**src/rtl/hcsr04_pkg.sv**
```systemverilog
// Shared definitions for the HC-SR04 responder: FSM state encoding,
// distance/time constants and the distance-to-echo-width helpers.
package hcsr04_pkg;

  typedef enum logic [2:0] {
    IDLE,
    TRIG_HI,
    BURST,
    ECHO,
    HOLDOFF
  } state_t;

  localparam int unsigned US_PER_CM   = 58;
  localparam int unsigned DIST_MIN_CM = 2;
  localparam int unsigned DIST_MAX_CM = 400;

  // Limit the emulated target to the range a real sensor can report.
  function automatic logic [8:0] clamp_dist(input logic [8:0] d);
    if (d < 9'(DIST_MIN_CM)) begin
      return 9'(DIST_MIN_CM);
    end else if (d > 9'(DIST_MAX_CM)) begin
      return 9'(DIST_MAX_CM);
    end
    return d;
  endfunction

  // Echo high time in microseconds for a (clamped) distance.
  function automatic logic [15:0] echo_width_us(input logic [8:0] d);
    return 16'(clamp_dist(d)) * 16'(US_PER_CM);
  endfunction

endpackage

```
**src/rtl/hcsr04_responder_us_tick.sv**
```systemverilog
// Restartable 1 us prescaler: tick is high for one clk cycle out of every
// CYCLES_PER_US; restart forces the phase back to zero so that the first
// tick after a restart lands exactly CYCLES_PER_US cycles later.
module us_tick
  import hcsr04_pkg::*;
#(
  parameter int unsigned CYCLES_PER_US = 50
) (
  input  logic clk,
  input  logic reset,
  input  logic restart,
  output logic tick
);

  localparam int unsigned CW = (CYCLES_PER_US > 1) ? $clog2(CYCLES_PER_US) : 1;
  localparam logic [CW-1:0] LAST = CW'(CYCLES_PER_US - 1);

  logic [CW-1:0] count_q;
  logic [CW-1:0] count_d;

  assign tick = (count_q == LAST);

  // Next phase: wrap on tick, return to zero on restart.
  always_comb begin
    count_d = count_q + 1'b1;
    if (restart || tick) begin
      count_d = '0;
    end
  end

  // Phase register.
  always_ff @(posedge clk) begin
    if (reset) begin
      count_q <= '0;
    end else begin
      count_q <= count_d;
    end
  end

endmodule

```
**src/rtl/hcsr04_responder.sv**
```systemverilog
// HC-SR04 ultrasonic sensor emulator: measures the trigger pulse, waits the
// burst time, then returns an echo pulse whose width encodes dist_cm.
// Optional feature macro: HCSR04_RESP_JITTER_EN adds 0..3 us of LFSR-driven
// jitter to every echo width.
module hcsr04_responder
  import hcsr04_pkg::*;
#(
  parameter int unsigned CYCLES_PER_US = 50,
  parameter int unsigned TRIG_MIN_US   = 10,
  parameter int unsigned BURST_US      = 200,
  parameter int unsigned TIMEOUT_US    = 38000,
  parameter int unsigned HOLDOFF_US    = 2000
) (
  input  logic        clk,
  input  logic        reset,
  input  logic        trigger,
  input  logic [8:0]  dist_cm,
  input  logic        no_object,
  output logic        echo,
  output logic        busy,
  output logic [15:0] pulse_count,
  output logic        trig_err
);

  localparam logic [16:0] TRIG_MIN_W = 17'(TRIG_MIN_US);
  localparam logic [15:0] BURST_LAST = 16'(BURST_US - 1);
  localparam logic [15:0] HOLD_LAST  = 16'(HOLDOFF_US - 1);
  localparam logic [15:0] TIMEOUT_W  = 16'(TIMEOUT_US);

  logic        sync1_q, sync2_q, prev_q;
  logic        trig_rise, trig_fall;
  state_t      state_q, state_d;
  logic [15:0] us_cnt_q, us_cnt_d;
  logic [15:0] echo_us_q, echo_us_d;
  logic [15:0] pulse_count_q, pulse_count_d;
  logic        echo_q, echo_d;
  logic        trig_err_q, trig_err_d;
  logic        restart, tick;
  logic        width_ok, accept, echo_done;
  logic [15:0] jitter_us;

  us_tick #(.CYCLES_PER_US(CYCLES_PER_US)) u_us_tick (
    .clk    (clk),
    .reset  (reset),
    .restart(restart),
    .tick   (tick)
  );

  // Edges are taken on the synchronized trigger only; prev_q tracks it
  // continuously so a level that is already high never looks like an edge.
  assign trig_rise = sync2_q & ~prev_q;
  assign trig_fall = ~sync2_q & prev_q;

  // The tick in the falling-edge cycle still belongs to the high time.
  assign width_ok  = ({1'b0, us_cnt_q} + 17'(tick)) >= TRIG_MIN_W;
  assign accept    = (state_q == TRIG_HI) && trig_fall && width_ok;
  assign echo_done = ({1'b0, us_cnt_q} + 17'd1) == {1'b0, echo_us_q};

`ifdef HCSR04_RESP_JITTER_EN
  logic [7:0] lfsr_q, lfsr_d;

  assign jitter_us = 16'(lfsr_q[1:0]);

  // Advance the jitter source once per accepted trigger (x^8+x^6+x^5+x^4+1).
  always_comb begin
    lfsr_d = lfsr_q;
    if (accept) begin
      lfsr_d = {lfsr_q[6:0], lfsr_q[7] ^ lfsr_q[5] ^ lfsr_q[4] ^ lfsr_q[3]};
    end
  end

  // Jitter LFSR register, reseeded on reset.
  always_ff @(posedge clk) begin
    if (reset) begin
      lfsr_q <= 8'hA5;
    end else begin
      lfsr_q <= lfsr_d;
    end
  end
`else
  assign jitter_us = 16'd0;
`endif

  // Next-state, microsecond counter and latched echo width.
  always_comb begin
    state_d       = state_q;
    us_cnt_d      = us_cnt_q;
    echo_us_d     = echo_us_q;
    pulse_count_d = pulse_count_q;
    trig_err_d    = 1'b0;
    if (tick && (us_cnt_q != 16'hFFFF)) begin
      us_cnt_d = us_cnt_q + 16'd1;
    end
    case (state_q)
      IDLE: begin
        if (trig_rise) state_d = TRIG_HI;
      end
      TRIG_HI: begin
        if (accept) begin
          state_d       = BURST;
          pulse_count_d = pulse_count_q + 16'd1;
          echo_us_d     = (no_object ? TIMEOUT_W : echo_width_us(dist_cm)) + jitter_us;
        end else if (trig_fall) begin
          state_d    = IDLE;
          trig_err_d = 1'b1;
        end
      end
      BURST: begin
        if (tick && (us_cnt_q == BURST_LAST)) state_d = ECHO;
      end
      ECHO: begin
        if (tick && echo_done) state_d = HOLDOFF;
      end
      HOLDOFF: begin
        if (tick && (us_cnt_q == HOLD_LAST)) state_d = IDLE;
      end
      default: state_d = IDLE;
    endcase
    // Every transition restarts the prescaler and the us count so each
    // state's duration is measured from its own first cycle.
    restart = (state_d != state_q);
    if (restart) begin
      us_cnt_d = '0;
    end
    echo_d = (state_d == ECHO);
  end

  // State, synchronizer and output registers.
  always_ff @(posedge clk) begin
    if (reset) begin
      sync1_q       <= 1'b0;
      sync2_q       <= 1'b0;
      prev_q        <= 1'b0;
      state_q       <= IDLE;
      us_cnt_q      <= '0;
      echo_us_q     <= '0;
      pulse_count_q <= '0;
      echo_q        <= 1'b0;
      trig_err_q    <= 1'b0;
    end else begin
      sync1_q       <= trigger;
      sync2_q       <= sync1_q;
      prev_q        <= sync2_q;
      state_q       <= state_d;
      us_cnt_q      <= us_cnt_d;
      echo_us_q     <= echo_us_d;
      pulse_count_q <= pulse_count_d;
      echo_q        <= echo_d;
      trig_err_q    <= trig_err_d;
    end
  end

  assign echo        = echo_q;
  assign busy        = (state_q != IDLE);
  assign pulse_count = pulse_count_q;
  assign trig_err    = trig_err_q;

endmodule
```
**config.mk**
```make
export PLATFORM = asap7
export DESIGN_NAME = hcsr04_responder
export DESIGN_NICKNAME = d
export VERILOG_FILES = /design/src/rtl/hcsr04_pkg.sv /design/src/rtl/hcsr04_responder_us_tick.sv /design/src/rtl/hcsr04_responder.sv
export SDC_FILE = /design/constraint.sdc
export NUM_CORES = 1
export LEC_CHECK = 0
export ABC_AREA = 0
export BUFFER_PORTS_ARGS = -buffer_cell BUFx4_ASAP7_75t_R
export CAP_MARGIN = 0
export CORE_ASPECT_RATIO = 1.75
export CORE_MARGIN = 1
export CORE_UTILIZATION = 60
export CORNER = BC
export DETAILED_ROUTE_END_ITERATION = 7
export PLACE_DENSITY = 0.9
export SLEW_MARGIN = 40
export SYNTH_ARGS = -nofsm -noshare
export SYNTH_HDL_FRONTEND = slang
export SYNTH_SLANG_ARGS = --single-unit
```
**constraint.sdc**
```tcl
# times in ps, capacitances in fF
create_clock -name clk -period 790 [get_ports clk]
set_clock_uncertainty 20 [all_clocks]
set_input_delay 197.5 -clock clk [delete_from_list [all_inputs] [get_ports clk]]
set_output_delay 197.5 -clock clk [all_outputs]
set_load 3 [all_outputs]
```
* Word level (Yosys, flattened, before mapping) *
Index checks and enable logic that the tools add are counted.

storage, ports and cells
  output and inout bits = 19
  flip-flop bits (word level) = 62

cells by class
  magnitude comparators = 3
  mux-type cells = 18
  reduce and logical (&&, ||, !) cells = 13
  multipliers = 1
  add/subtract/negate cells = 5
  equal/unequal tests = 11
  bitwise gates (word level) = 5

operators by type and width
  cell                     number
  $mux W9                  5
  $add A16 B1 Y16 const B  2
  $mux W3                  6
  $add A16 B1 Y17          1
  $add A16 B1 Y17 const B  1
  $eq A17 B16 Y1           1
  $ge A17 B4 Y1 const B    1
  $eq A16 B11 Y1 const B   1
  $eq A16 B8 Y1 const B    1
  $mux W16                 1
  $ne A16 B16 Y1 const B   1
  $pmux W3 S5              1
  $mul A9 B5 Y14 const B   1
  $eq A3 B2 Y1 const B     3
  $gt A9 B9 Y1 const B     1
  $lt A9 B2 Y1 const B     1
  $add A6 B1 Y6 const B    1
  $eq A6 B6 Y1 const B     1
  $logic_and A1 B1 Y1      6
  $mux W1                  5
  $reduce_or A2 Y1         2
  $eq A3 B1 Y1 const B     1
  $eq A3 B3 Y1 const B     1
  $logic_not A3 Y1         1
  other kinds (7)          10

* Logic depth before layout (Yosys ltp) *
Gate-level depths: netlist of the first run.

  depth after elaboration = 11
  gate-level depth with buffers = 18
  mapped depth without buffers = 15

* Hierarchy *
From an unflattened synthesis of the first run, not the netlist that was laid out.

second synthesis, totals
  cells, all modules = 594
  area, all modules = 72.827 µm²

by module, submodules not included
  module            area an instance (µm²)  cells each  instances  sequential area each (µm²)
  hcsr04_responder  69.065                  568         1          16.038
  us_tick           3.762                   26          1          1.750

* Worst setup path after synthesis of the first run *
OpenSTA, ideal clock, no wires.

  kind = input-to-reg
  from = input dist_cm[5]
  to = register echo_us_q[13]
  arrival = 584.6 ps
  setup slack = 170.0 ps
  stages on the path = 13
  cells stage by stage = BUFx2 OR3x1 BUFx2 AND2x2 AO211x2 INVx1 FAx1 FAx1 XOR2x2 AND3x1 AND5x1 OA211x2 AO221x1

between the ends
  longest elaborated chain between the ends = 10
  elaborated cells between the ends (all ways) = 12
  those cells by class = mul: 1; order compare: 2; mux: 9

RTL lines
  item                    line                     source
  start: declaration      hcsr04_responder.sv:17   input logic [8:0] dist_cm,
  $gt A9 B9 Y1            hcsr04_pkg.sv:21         end else if (d > 9'(DIST_MAX_CM)) begin
  $mux W1                 hcsr04_pkg.sv:21
  $mux W1                 hcsr04_pkg.sv:19         if (d < 9'(DIST_MIN_CM)) begin
  $mux W1                 hcsr04_responder.sv:99   if (accept) begin
  $mux W1                 hcsr04_responder.sv:94   case (state_q)
  $mux W9 *               hcsr04_pkg.sv:24         return d;
  $mux W9 *               hcsr04_responder.sv:99
  $mux W9 *               hcsr04_responder.sv:94
  $mul A9 B5 Y14 *        hcsr04_pkg.sv:29         return 16'(clamp_dist(d)) * 16'(US_PER_CM);
  $mux W16 *              hcsr04_responder.sv:102  echo_us_d = (no_object ? TIMEOUT_W : echo_width_us(dist_cm)) + jitter_us;
  end signal: assignment  hcsr04_responder.sv:146  echo_us_q <= echo_us_d;
  end: declaration        hcsr04_responder.sv:34   logic [15:0] echo_us_q, echo_us_d;

Every way passes the cells marked *; elsewhere a longest branch is shown, timed or not. The select of a mux whose other input is x is not followed.
A chain may end at the register's enable or synchronous reset.

* Final worst setup path of the first run *
  from = input dist_cm[4]
  to = register echo_us_q[13]

Same word-level chain as after synthesis.

==> results of run 1 <==
sequential cells by signal (all words and copies together) (netlist names):
| signal | flops |
|---|---|
| state_q | 3 |
| u_us_tick.count_q | 6 |
| prev_q | 1 |
| us_cnt_q | 16 |
| sync2_q | 1 |
| echo | 1 |
| trig_err | 1 |
| pulse_count | 16 |
| sync1_q | 1 |
| echo_us_q | 15 |
worst paths after layout:
kind / end / cells after the start
setup / recovery: echo_us_q[13] / 12
hold / removal: sync2_q / 1
hold reg to reg: sync2_q / 1
setup reg to reg: u_us_tick.count_q[5] / 10
cells in the final DEF, fill, tap and decap left out, types with 14 or more instances in the layout:
cell type / n
NOR2x1: 24
XNOR2x2: 31
DFFHQNx1: 61
OR4x1: 17
XOR2x2: 19
OAI21x1: 14
NAND2x1: 22
AO21x1: 27
AND3x1: 38
OA211x2: 15
AND2x2: 26
INVx1: 67
OR2x2: 16
OA21x2: 17
BUFx4: 40
OR3x1: 34
cell type report:
| cell class | instances | area, µm² |
|---|---|---|
| Sequential cell | 61 | 17.8 |
| Timing Repair Buffer | 31 | 3.16 |
| Multi-Input combinational cell | 381 | 42.7 |
| Clock buffer | 14 | 2.26 |
| Fill cell | 553 | 36.6 |
| Inverter | 67 | 2.93 |
| Tap cell | 102 | 2.97 |
| Clock inverter | 2 | 0.175 |
worst register-to-register path, delay by kind of cell (launching register included):
| family | cells | stage delay, ps |
|---|---|---|
| AOI/OAI and AO/OA | 2 | 57 |
| and+or+nand+nor | 6 | 242 |
| xor gates and xnor gates | 2 | 41 |
| DFF | 1 | 54 |
metal layers:
| layer | vias to the layer above | global-route usage, % | share of wire (%) |
|---|---|---|---|
| M7 | - | 0 | 0 |
| M6 | 0 | 0 | 0 |
| M5 | 0 | 4.15 | 4.4 |
| M4 | 50 | 1.71 | 5.8 |
| M3 | 242 | 24.6 | 61 |
| M2 | 2541 | 16.2 | 29 |
| M1 | 1857 | - | - |
power breakdown:
group	total (mW)	leakage [nW]	internal, mW	switching, mW
logic	0.0852	35.6	0.0448	0.0404
clock network	0.123	2.13	0.0768	0.0462
registers	0.118	10.0	0.117	0.00122
total	0.327	47.8	0.239	0.0878
cells by family after synthesis:
kind of cell               after synthesis
adders and majority gates               18
xor gates and xnor gates                56
AOI/OAI and AO/OA                      102
DFF                                     61
buffers and inverters                   97
and+or+nand+nor                        205
metrics by stage:
stage / hold slack (ps) / setup WS [ps] / instances
5_1_grt: 14.8 / 180 / 658
2_1_floorplan: 12.8 / 170 / 539
3_5_place_dp: 13.5 / 139 / 642
3_3_place_gp: 13.9 / 153 / 642
4_1_cts: 13.8 / 192 / 658
6_report: 13.6 / 190 / 658
==> impl_metrics.py, run 1 <==
metrics = {
    "global_routing": {
        "grt_pass1_vias": 4645,
        "grt_remaining_overflow": 0,
        "grt_first_pass_wirelength_mm": 2.01,
        "grt_max_degree": 29,
        "grt.total_usage_pct": 9.80,
    },
    "min_path": {
        "hold_path_class": "flop to flop",
        "hp-start": "sync1_q",
    },
    "finish": {
        "drive_above_1_share_pct": 34.5,
        "postLayoutCoreUtil_pct": 66.3,
        "n_antenna_cell": 0,
        "final_cell_area_um2": 72.0,
        "synthToLayoutAreaGrowth_pct": 9.30,
        "fin_nets": 571,
    },
    "synthesis": {
        "synth_common_cells": "INVx1 (67), DFFHQNx1 (61), AND3x1 (38)",
        "synth.area.top_cells": "DFFHQNx1 (27%), XNOR2x2 (7.5%), AND3x1 (5.0%)",
        "synthCells": 539,
        "async_reset_ff_share_pct": 0,
        "synth_compound_gate_area_share_pct": 17.9,
        "synth_comb_area_leader": "simple AND/OR/NAND/NOR gates",
        "yosysWarnings": 1,
        "synth_top_cell_area_share_pct": 27.0,
        "synth_cell_types": 41,
        "ys_seq_elements": 61,
        "synth_xor_area_share_pct": 13.8,
        "avgSynthCellArea_um2": 0.122,
        "synth_top_flop_cell": "DFFHQNx1",
        "synth_top_cell_by_area": "DFFHQNx1",
        "netlist_area_um2": 65.9,
        "yosysMostFrequentCell": "INVx1",
        "synth_fa_ha_area_share_pct": 4.36,
        "seq_area_frac_synth_pct": 27.0,
        "synth_simple_gate_area_share_pct": 28.8,
        "synth_fp_nets": 559,
    },
    "power": {
        "p_total_mw": 0.327,
        "power_density_nw_per_um2": 4540,
        "p_leak_nw": 47.8,
        "peakVddDrop_uv": 1560,
    },
    "drt": {
        "drt_wl_total_mm": 1.20,
        "wl_m3_um": 733,
        "wl_m2_um": 346,
        "m4WireLength_um": 70,
        "vias": 4690,
        "via_per_inst": 7.13,
        "wl_per_cell_um": 1.83,
        "drtIter0Drc": 110,
        "drcViolationCount": 0,
        "dr.pass1.iters": 4,
        "ant_nets": 0,
    },
    "sta": {
        "timing.slew.headroom_pct": 56.6,
        "finalHoldViolations": 0,
        "slew_violations": 0,
        "worst_slew_pin_slew_ps": 139,
        "period_minus_slack_ps": 600,
        "post-route-period-util_pct": 75.9,
        "timing.setup.tns_ps": 0,
        "setup_viol": 0,
        "rsz0062_at_grt": "no",
        "fmaxAchievable_ghz": 1.67,
    },
    "critical_path": {
        "worstSetupStartpoint": "dist_cm[4]",
        "slowest_delay_ps": 84,
        "crit_path_end_kind": "flop",
        "cp_cell_sequence": "BUFx4 > OR3x1 > AND2x2 > AO211x2 > INVx1 > FAx1 > FAx1 > XOR2x2 > AND3x1 > AND5x1 > OA211x2 > AO221x1",
        "reg2reg_from": "us_cnt_q[0]",
        "reg2reg_slack_ps": 365,
        "crit_slowest_cell": "FAx1",
        "path_buf_inv": 2,
        "cp_max_fo": 8,
        "cp_common_cell": "FAx1",
        "required_ps": 807,
        "critical_path.top_delay_family": "adder cells",
        "crit_type": "primary input to flop",
        "worstPathArrival_ps": 617,
        "start_kind": "primary input",
    },
    "floorplan": {
        "die-area_um2": 157,
        "row_count": 51,
        "initial_core_util_pct": 60.7,
        "die_w_um": 9.92,
        "die_y_um": 15.9,
        "core_um2": 109,
        "design.portCount": 32,
    },
    "place": {
        "portBuffers": 31,
        "placed_area_um2": 69.6,
        "place_hpwl_um": 958,
        "gp_congestion": 0.597,
    },
    "clocking": {
        "path_clk_slew_ps": 17,
        "postCtsSetupBuffers": 0,
        "cts_root_buffer": "BUFx4",
        "cts.path.max_buffers": 2,
        "hold_buffers": 0,
        "cts_tree": "built",
        "cts_buffers": 9,
        "clk_latency_ps": 47,
        "cts_resized": 0,
        "clock-sinks": 61,
        "htreeDepth": 3,
    },
    "flow_run": {
        "max_cap_viol_count": 0,
    },
    "run_status": {
        "status": "complete, no violations",
    },
}
Power figures use the tool's default switching activity.
==> run 2: changes to the inputs <==
CORE_UTILIZATION = 56   (was 60)
PLACE_DENSITY = 0.88   (was 0.9)
clock period = 525 ps   (was 790 ps; I/O delays follow)
==> impl_metrics.py, run 2 (synthesis gave the netlist of run 1 again) <==
metrics = {
    "place": {
        "placed_area_um2": 70.6,
        "portBuffers": 31,
        "dp_cells": 654,
        "place_hpwl_um": 975,
        "gp_congestion": 0.602,
    },
    "floorplan": {
        "core_um2": 114,
        "die_y_um": 16.3,
        "die_w_um": 10.2,
        "die-area_um2": 167,
        "design.portCount": 32,
        "initial_core_util_pct": 57.5,
        "row_count": 52,
    },
    "clocking": {
        "cts_buffers": 9,
        "postCtsSetupBuffers": 0,
        "clk_latency_ps": 47,
        "cts_root_buffer": "BUFx4",
        "hold_buffers": 0,
        "clock-sinks": 61,
        "path_clk_slew_ps": 17,
        "htreeDepth": 3,
        "cts.path.max_buffers": 2,
        "cts_tree": "built",
        "cts_resized": 0,
    },
    "critical_path": {
        "critical_path.top_delay_family": "simple AND/OR/NAND/NOR gates",
        "cp_cell_sequence": "BUFx4 > OR4x1 > NOR2x1 > AO211x2 > INVx3 > FAx1 > BUFx3 > FAx1 > XOR2x2 > AND3x1 > AND5x1 > OA211x2 > AO221x1",
        "crit_path_end_kind": "flop",
        "crit_slowest_cell": "FAx1",
        "cp_max_fo": 7,
        "worstPathArrival_ps": 491,
        "required_ps": 542,
        "path_buf_inv": 3,
        "slowest_delay_ps": 65,
        "path_depth": 13,
        "crit_type": "primary input to flop",
        "rr_worst_depth": 10,
        "cp_common_cell": "FAx1",
        "start_kind": "primary input",
    },
    "sta": {
        "timing.slew.headroom_pct": 56.9,
        "rsz0062_at_grt": "no",
        "post-route-period-util_pct": 90.4,
        "period_minus_slack_ps": 474,
        "finalHoldViolations": 0,
        "slew_violations": 0,
        "fmaxAchievable_ghz": 2.11,
        "setup_viol": 0,
        "worst_slew_pin_slew_ps": 138,
    },
    "power": {
        "switching_share_pct": 29.4,
        "p_leak_nw": 48.2,
        "pwr-share-clk_pct": 32.4,
        "intPower_mw": 0.324,
        "pwr-share-comb_pct": 28.8,
        "power_density_nw_per_um2": 6320,
        "seqPwrFrac_pct": 38.8,
        "p_total_mw": 0.459,
        "power.switching_mw": 0.135,
        "peakVddDrop_uv": 2040,
    },
    "finish": {
        "final_cell_mix": "INVx1 (66), DFFHQNx1 (61), BUFx4 (40)",
        "fin_nets": 581,
        "mostFrequentLayoutCell": "INVx1",
        "final_cell_area_um2": 72.5,
        "synthToLayoutAreaGrowth_pct": 10.1,
        "n_antenna_cell": 0,
        "final_cell_count_no_fill": 670,
        "drive_above_1_share_pct": 36.0,
    },
    "global_routing": {
        "grt.total_usage_pct": 9.12,
        "grt_pass1_vias": 4534,
        "grt_max_degree": 29,
        "grt_first_pass_wirelength_mm": 1.95,
        "grt_remaining_overflow": 0,
    },
    "drt": {
        "drcViolationCount": 0,
        "dr.pass1.iters": 4,
        "ant_nets": 0,
        "drt_wl_total_mm": 1.20,
        "wl_per_cell_um": 1.79,
        "drtIter0Drc": 79,
        "vias": 4670,
        "via_per_inst": 6.97,
    },
    "min_path": {
        "min_path_cells": 1,
        "hold_path_class": "flop to flop",
    },
    "flow_run": {
        "max_cap_viol_count": 0,
    },
    "run_status": {
        "status": "complete, no violations",
    },
}
==> run 2: changes by cell type in the layout (fill, tap and decap cells not counted) <==
cell / before / now
BUFx3: 0 / 10
INVx3: 1 / 4
AND2x2: 26 / 25
AND2x4: 0 / 1
BUFx12: 1 / 0
BUFx2: 0 / 1
BUFx24: 2 / 1
BUFx4f: 2 / 1
INVx1: 67 / 66
INVx5: 1 / 0
INVx6: 0 / 1
NAND2x1: 22 / 21
NAND2x2: 0 / 1
==> run 2: worst reg2reg max path, stage by stage, from the launching register on <==
cell,delay (ps)
DFFHQNx1,55
OR4x1,65
OR5x1,56
XNOR2x1,24
AO222x2,31
OR4x1,33
OA21x2,25
NOR2x2,11
XNOR2x1,16
AND3x2,44
AND4x1,31
==> run 2: final timing paths <==
check               from                    to  slack [ps]
max           dist_cm[6]         echo_us_q[13]          51
min              sync1_q               sync2_q          12
max reg2reg  us_cnt_q[0]  u_us_tick.count_q[5]         103
min reg2reg      sync1_q               sync2_q          12
==> run 2: layout make-up <==
type                            count  area (µm²)
Multi-Input combinational cell    381        42.8
Fill cell                         584        42.0
Sequential cell                    61        17.8
Timing Repair Buffer               41        4.04
Tap cell                          104        3.03
Inverter                           67        2.96
Clock buffer                       12        1.55
Clock inverter                      4       0.335
==> run 2: per-layer routing <==
layer	global-route usage, %	wire (µm)	vias up
M2	14.4	349	2549
M4	1.80	57	44
M1	-	-	1876
M3	23.6	747	201
M5	3.29	43	0
M7	0	0	-
M6	0	0	0
==> run 2: stage by stage <==
step           worst slack [ps]  setup TNS (ps)  utilization (%)  hold slack [ps]
6_report                   50.6               0             63.3             12.3
5_1_grt                    38.3               0             63.3             13.4
4_1_cts                    51.8               0             63.3             12.7
3_5_place_dp              -1.76           -1.76             61.7             13.4
3_3_place_gp               6.40               0             61.7             13.3
2_1_floorplan              1.42               0                -             12.8
==> run 2: power by group through the flow <==
stage	clock [mW]	combinational (mW)	sequential (mW)
floorplan	0	0.119	0.184
global placement	0	0.129	0.185
detailed placement	0	0.131	0.185
CTS	0.149	0.131	0.178
global route	0.154	0.137	0.178
finish	0.149	0.132	0.178
==> run 3: changes to the inputs <==
ABC_AREA = 1   (was 0)
CORE_UTILIZATION = 38   (was 56)
PLACE_DENSITY = 0.67   (was 0.88)
==> impl_metrics.py, run 3 <==
metrics = {
    "floorplan": {
        "die_y_um": 20.7,
        "initial_core_util_pct": 38.7,
        "core_um2": 195,
        "row_count": 68,
        "die_w_um": 12.7,
        "design.portCount": 32,
        "die-area_um2": 262,
    },
    "synthesis": {
        "avgSynthCellArea_um2": 0.120,
        "synth_cell_types": 40,
        "seq_area_frac_synth_pct": 23.5,
        "synthCells": 629,
        "synth_common_cells": "INVx1 (88), NOR2x1 (70), DFFHQNx1 (61)",
        "synth.area.top_cells": "DFFHQNx1 (24%), XOR2x2 (10%), NOR2x1 (8.1%)",
        "netlist_area_um2": 75.6,
        "synth_fp_nets": 649,
        "async_reset_ff_share_pct": 0,
        "synth_top_cell_area_share_pct": 23.5,
        "ys_seq_elements": 61,
        "yosysWarnings": 1,
        "synth_top_cell_by_area": "DFFHQNx1",
        "synth_top_flop_cell": "DFFHQNx1",
        "yosysMostFrequentCell": "INVx1",
    },
    "critical_path": {
        "worstPathArrival_ps": 494,
        "cp_max_fo": 6,
        "slowest_delay_ps": 64,
        "required_ps": 539,
        "crit_path_end_kind": "flop",
        "crit_slowest_cell": "FAx1",
        "crit_type": "primary input to flop",
        "path_buf_inv": 4,
        "start_kind": "primary input",
        "cp_cell_sequence": "BUFx4 > NAND2x1 > AOI21x1 > OAI21x1 > BUFx3 > NAND2x1 > OAI21x1 > NAND3x1 > AND2x2 > XNOR2x2 > FAx1 > INVx1 > OAI21x1 > AOI21x1 > AOI21x1 > OAI21x1 > INVx1 > NAND2x1 > NAND2x1 > AOI21x1",
        "critical_path.top_delay_family": "compound AO/OA/AOI/OAI gates",
    },
    "clocking": {
        "clk_latency_ps": 47,
        "cts_tree": "built",
        "hold_buffers": 0,
        "cts_root_buffer": "BUFx4",
        "path_clk_slew_ps": 18,
        "cts_buffers": 9,
        "postCtsSetupBuffers": 0,
        "clock-sinks": 61,
        "htreeDepth": 3,
        "cts.path.max_buffers": 2,
        "cts_resized": 0,
    },
    "place": {
        "placed_area_um2": 82.2,
        "dp_cells": 786,
        "gp_congestion": 0.554,
        "pre_cts_ws_ps": -7.77,
        "portBuffers": 31,
        "place_hpwl_mm": 1.12,
    },
    "sta": {
        "timing.slew.headroom_pct": 62.9,
        "post-route-period-util_pct": 91.5,
        "worst_slew_pin_slew_ps": 119,
        "finalHoldViolations": 0,
        "worst_slack_ps": 44.8,
        "setup_viol": 0,
        "slew_violations": 0,
        "rsz0062_at_grt": "no",
        "period_minus_slack_ps": 480,
        "timing.setup.tns_ps": 0,
        "fmaxAchievable_ghz": 2.08,
        "timing.hold.ws_ps": 13.6,
    },
    "finish": {
        "final_cell_mix": "INVx1 (87), NOR2x1 (69), DFFHQNx1 (61)",
        "drive_above_1_share_pct": 33.2,
        "num-fill-cells": 1033,
        "fin_nets": 681,
        "final_cell_count_no_fill": 802,
        "n_antenna_cell": 0,
        "synthToLayoutAreaGrowth_pct": 11.5,
        "postLayoutCoreUtil_pct": 43.2,
        "final_cell_area_um2": 84.3,
        "mostFrequentLayoutCell": "INVx1",
    },
    "power": {
        "p_leak_nw": 56.1,
        "peakVddDrop_uv": 3030,
        "p_total_mw": 0.525,
        "power_density_nw_per_um2": 6230,
    },
    "global_routing": {
        "grt_util_m3_pct": 16.6,
        "gr-max-usage-layer": "M3",
        "grt_pass1_vias": 4936,
        "m4_usage_pct": 1.19,
        "grt_first_pass_wirelength_mm": 2.21,
        "grt_max_degree": 24,
        "grt_remaining_overflow": 0,
        "grt.total_usage_pct": 6.42,
        "grtUsagem2_pct": 10.4,
    },
    "drt": {
        "vias": 4843,
        "drcViolationCount": 0,
        "drt_wl_total_mm": 1.31,
        "wl_m3_um": 826,
        "via_per_inst": 6.04,
        "dr.pass1.iters": 4,
        "ant_nets": 0,
        "wl_per_cell_um": 1.64,
        "m4WireLength_um": 41,
        "wl_m2_um": 398,
        "drtIter0Drc": 57,
    },
    "min_path": {
        "hold_path_class": "flop to flop",
    },
    "run_status": {
        "status": "complete, no violations",
    },
    "flow_run": {
        "max_cap_viol_count": 0,
    },
}
## run 3: cell types whose count changed after synthesis, sizes merged, moves of 28 or more
cell   before  now
AOI21       7   35
OR3        35    2
XOR2       19   49
NOR2       25   97
NAND2      22   54
INV        67   96
## run 3: cell type report
type / instances / area (µm²) / area share [%]
multi-input cells: 455 / 52.2 / 61.9
repair buffers: 38 / 3.78 / 4.48
clock inverters: 5 / 0.671 / 0.795
inverters: 96 / 4.43 / 5.26
clock buffers: 11 / 1.47 / 1.75
well taps: 136 / 3.97 / 4.70
flip-flops and latches: 61 / 17.8 / 21.1
## run 3: worst paths after layout
path | start | slack, ps | cells past startpoint | endpoint
worst max-delay path | dist_cm[7] | 45 | 20 | echo_us_q[13]
worst min-delay path | sync1_q | 14 | 1 | sync2_q
worst max register to register | us_cnt_q[1] | 115 | 15 | us_cnt_q[12]
worst min register to register | sync1_q | 14 | 1 | sync2_q
## run 3: cell families after synthesis
logic type      synth area share, %
fa+ha+maj                      2.06
simple gates                   35.6
buf+inv                        7.73
compound gates                 17.5
xor+xnor                       13.6
flops                          23.5
## run 3: routing by layer
layer / part of all wire [%] / up-vias
M3: 63 / 138
M6: 0 / 0
M7: 0 / -
M1: - / 2043
M2: 30 / 2621
M4: 3.1 / 41
M5: 3.4 / 0
## run 3: report_power, final
group / switching, mW / leakage [nW] / internal (mW)
Combinational: 0.116 / 44.4 / 0.0782
Sequential: 0.00141 / 10.0 / 0.176
Clock: 0.0758 / 1.58 / 0.0775
## run 3: worst reg2reg max path: stages (launching register included)
cell and delay [ps]:
DFFHQNx1 53, NOR2x2 19, NAND2x2 14, NOR2x2 16, NAND2x2 22, NOR2x2 15
NAND2x2 17, NOR2x2 18, XOR2x2 30, XOR2x2 24, NOR2x1 10, NAND3x1 24
AOI21x1 18, XOR2x2 40, NAND2x2 38, NOR2x2 21
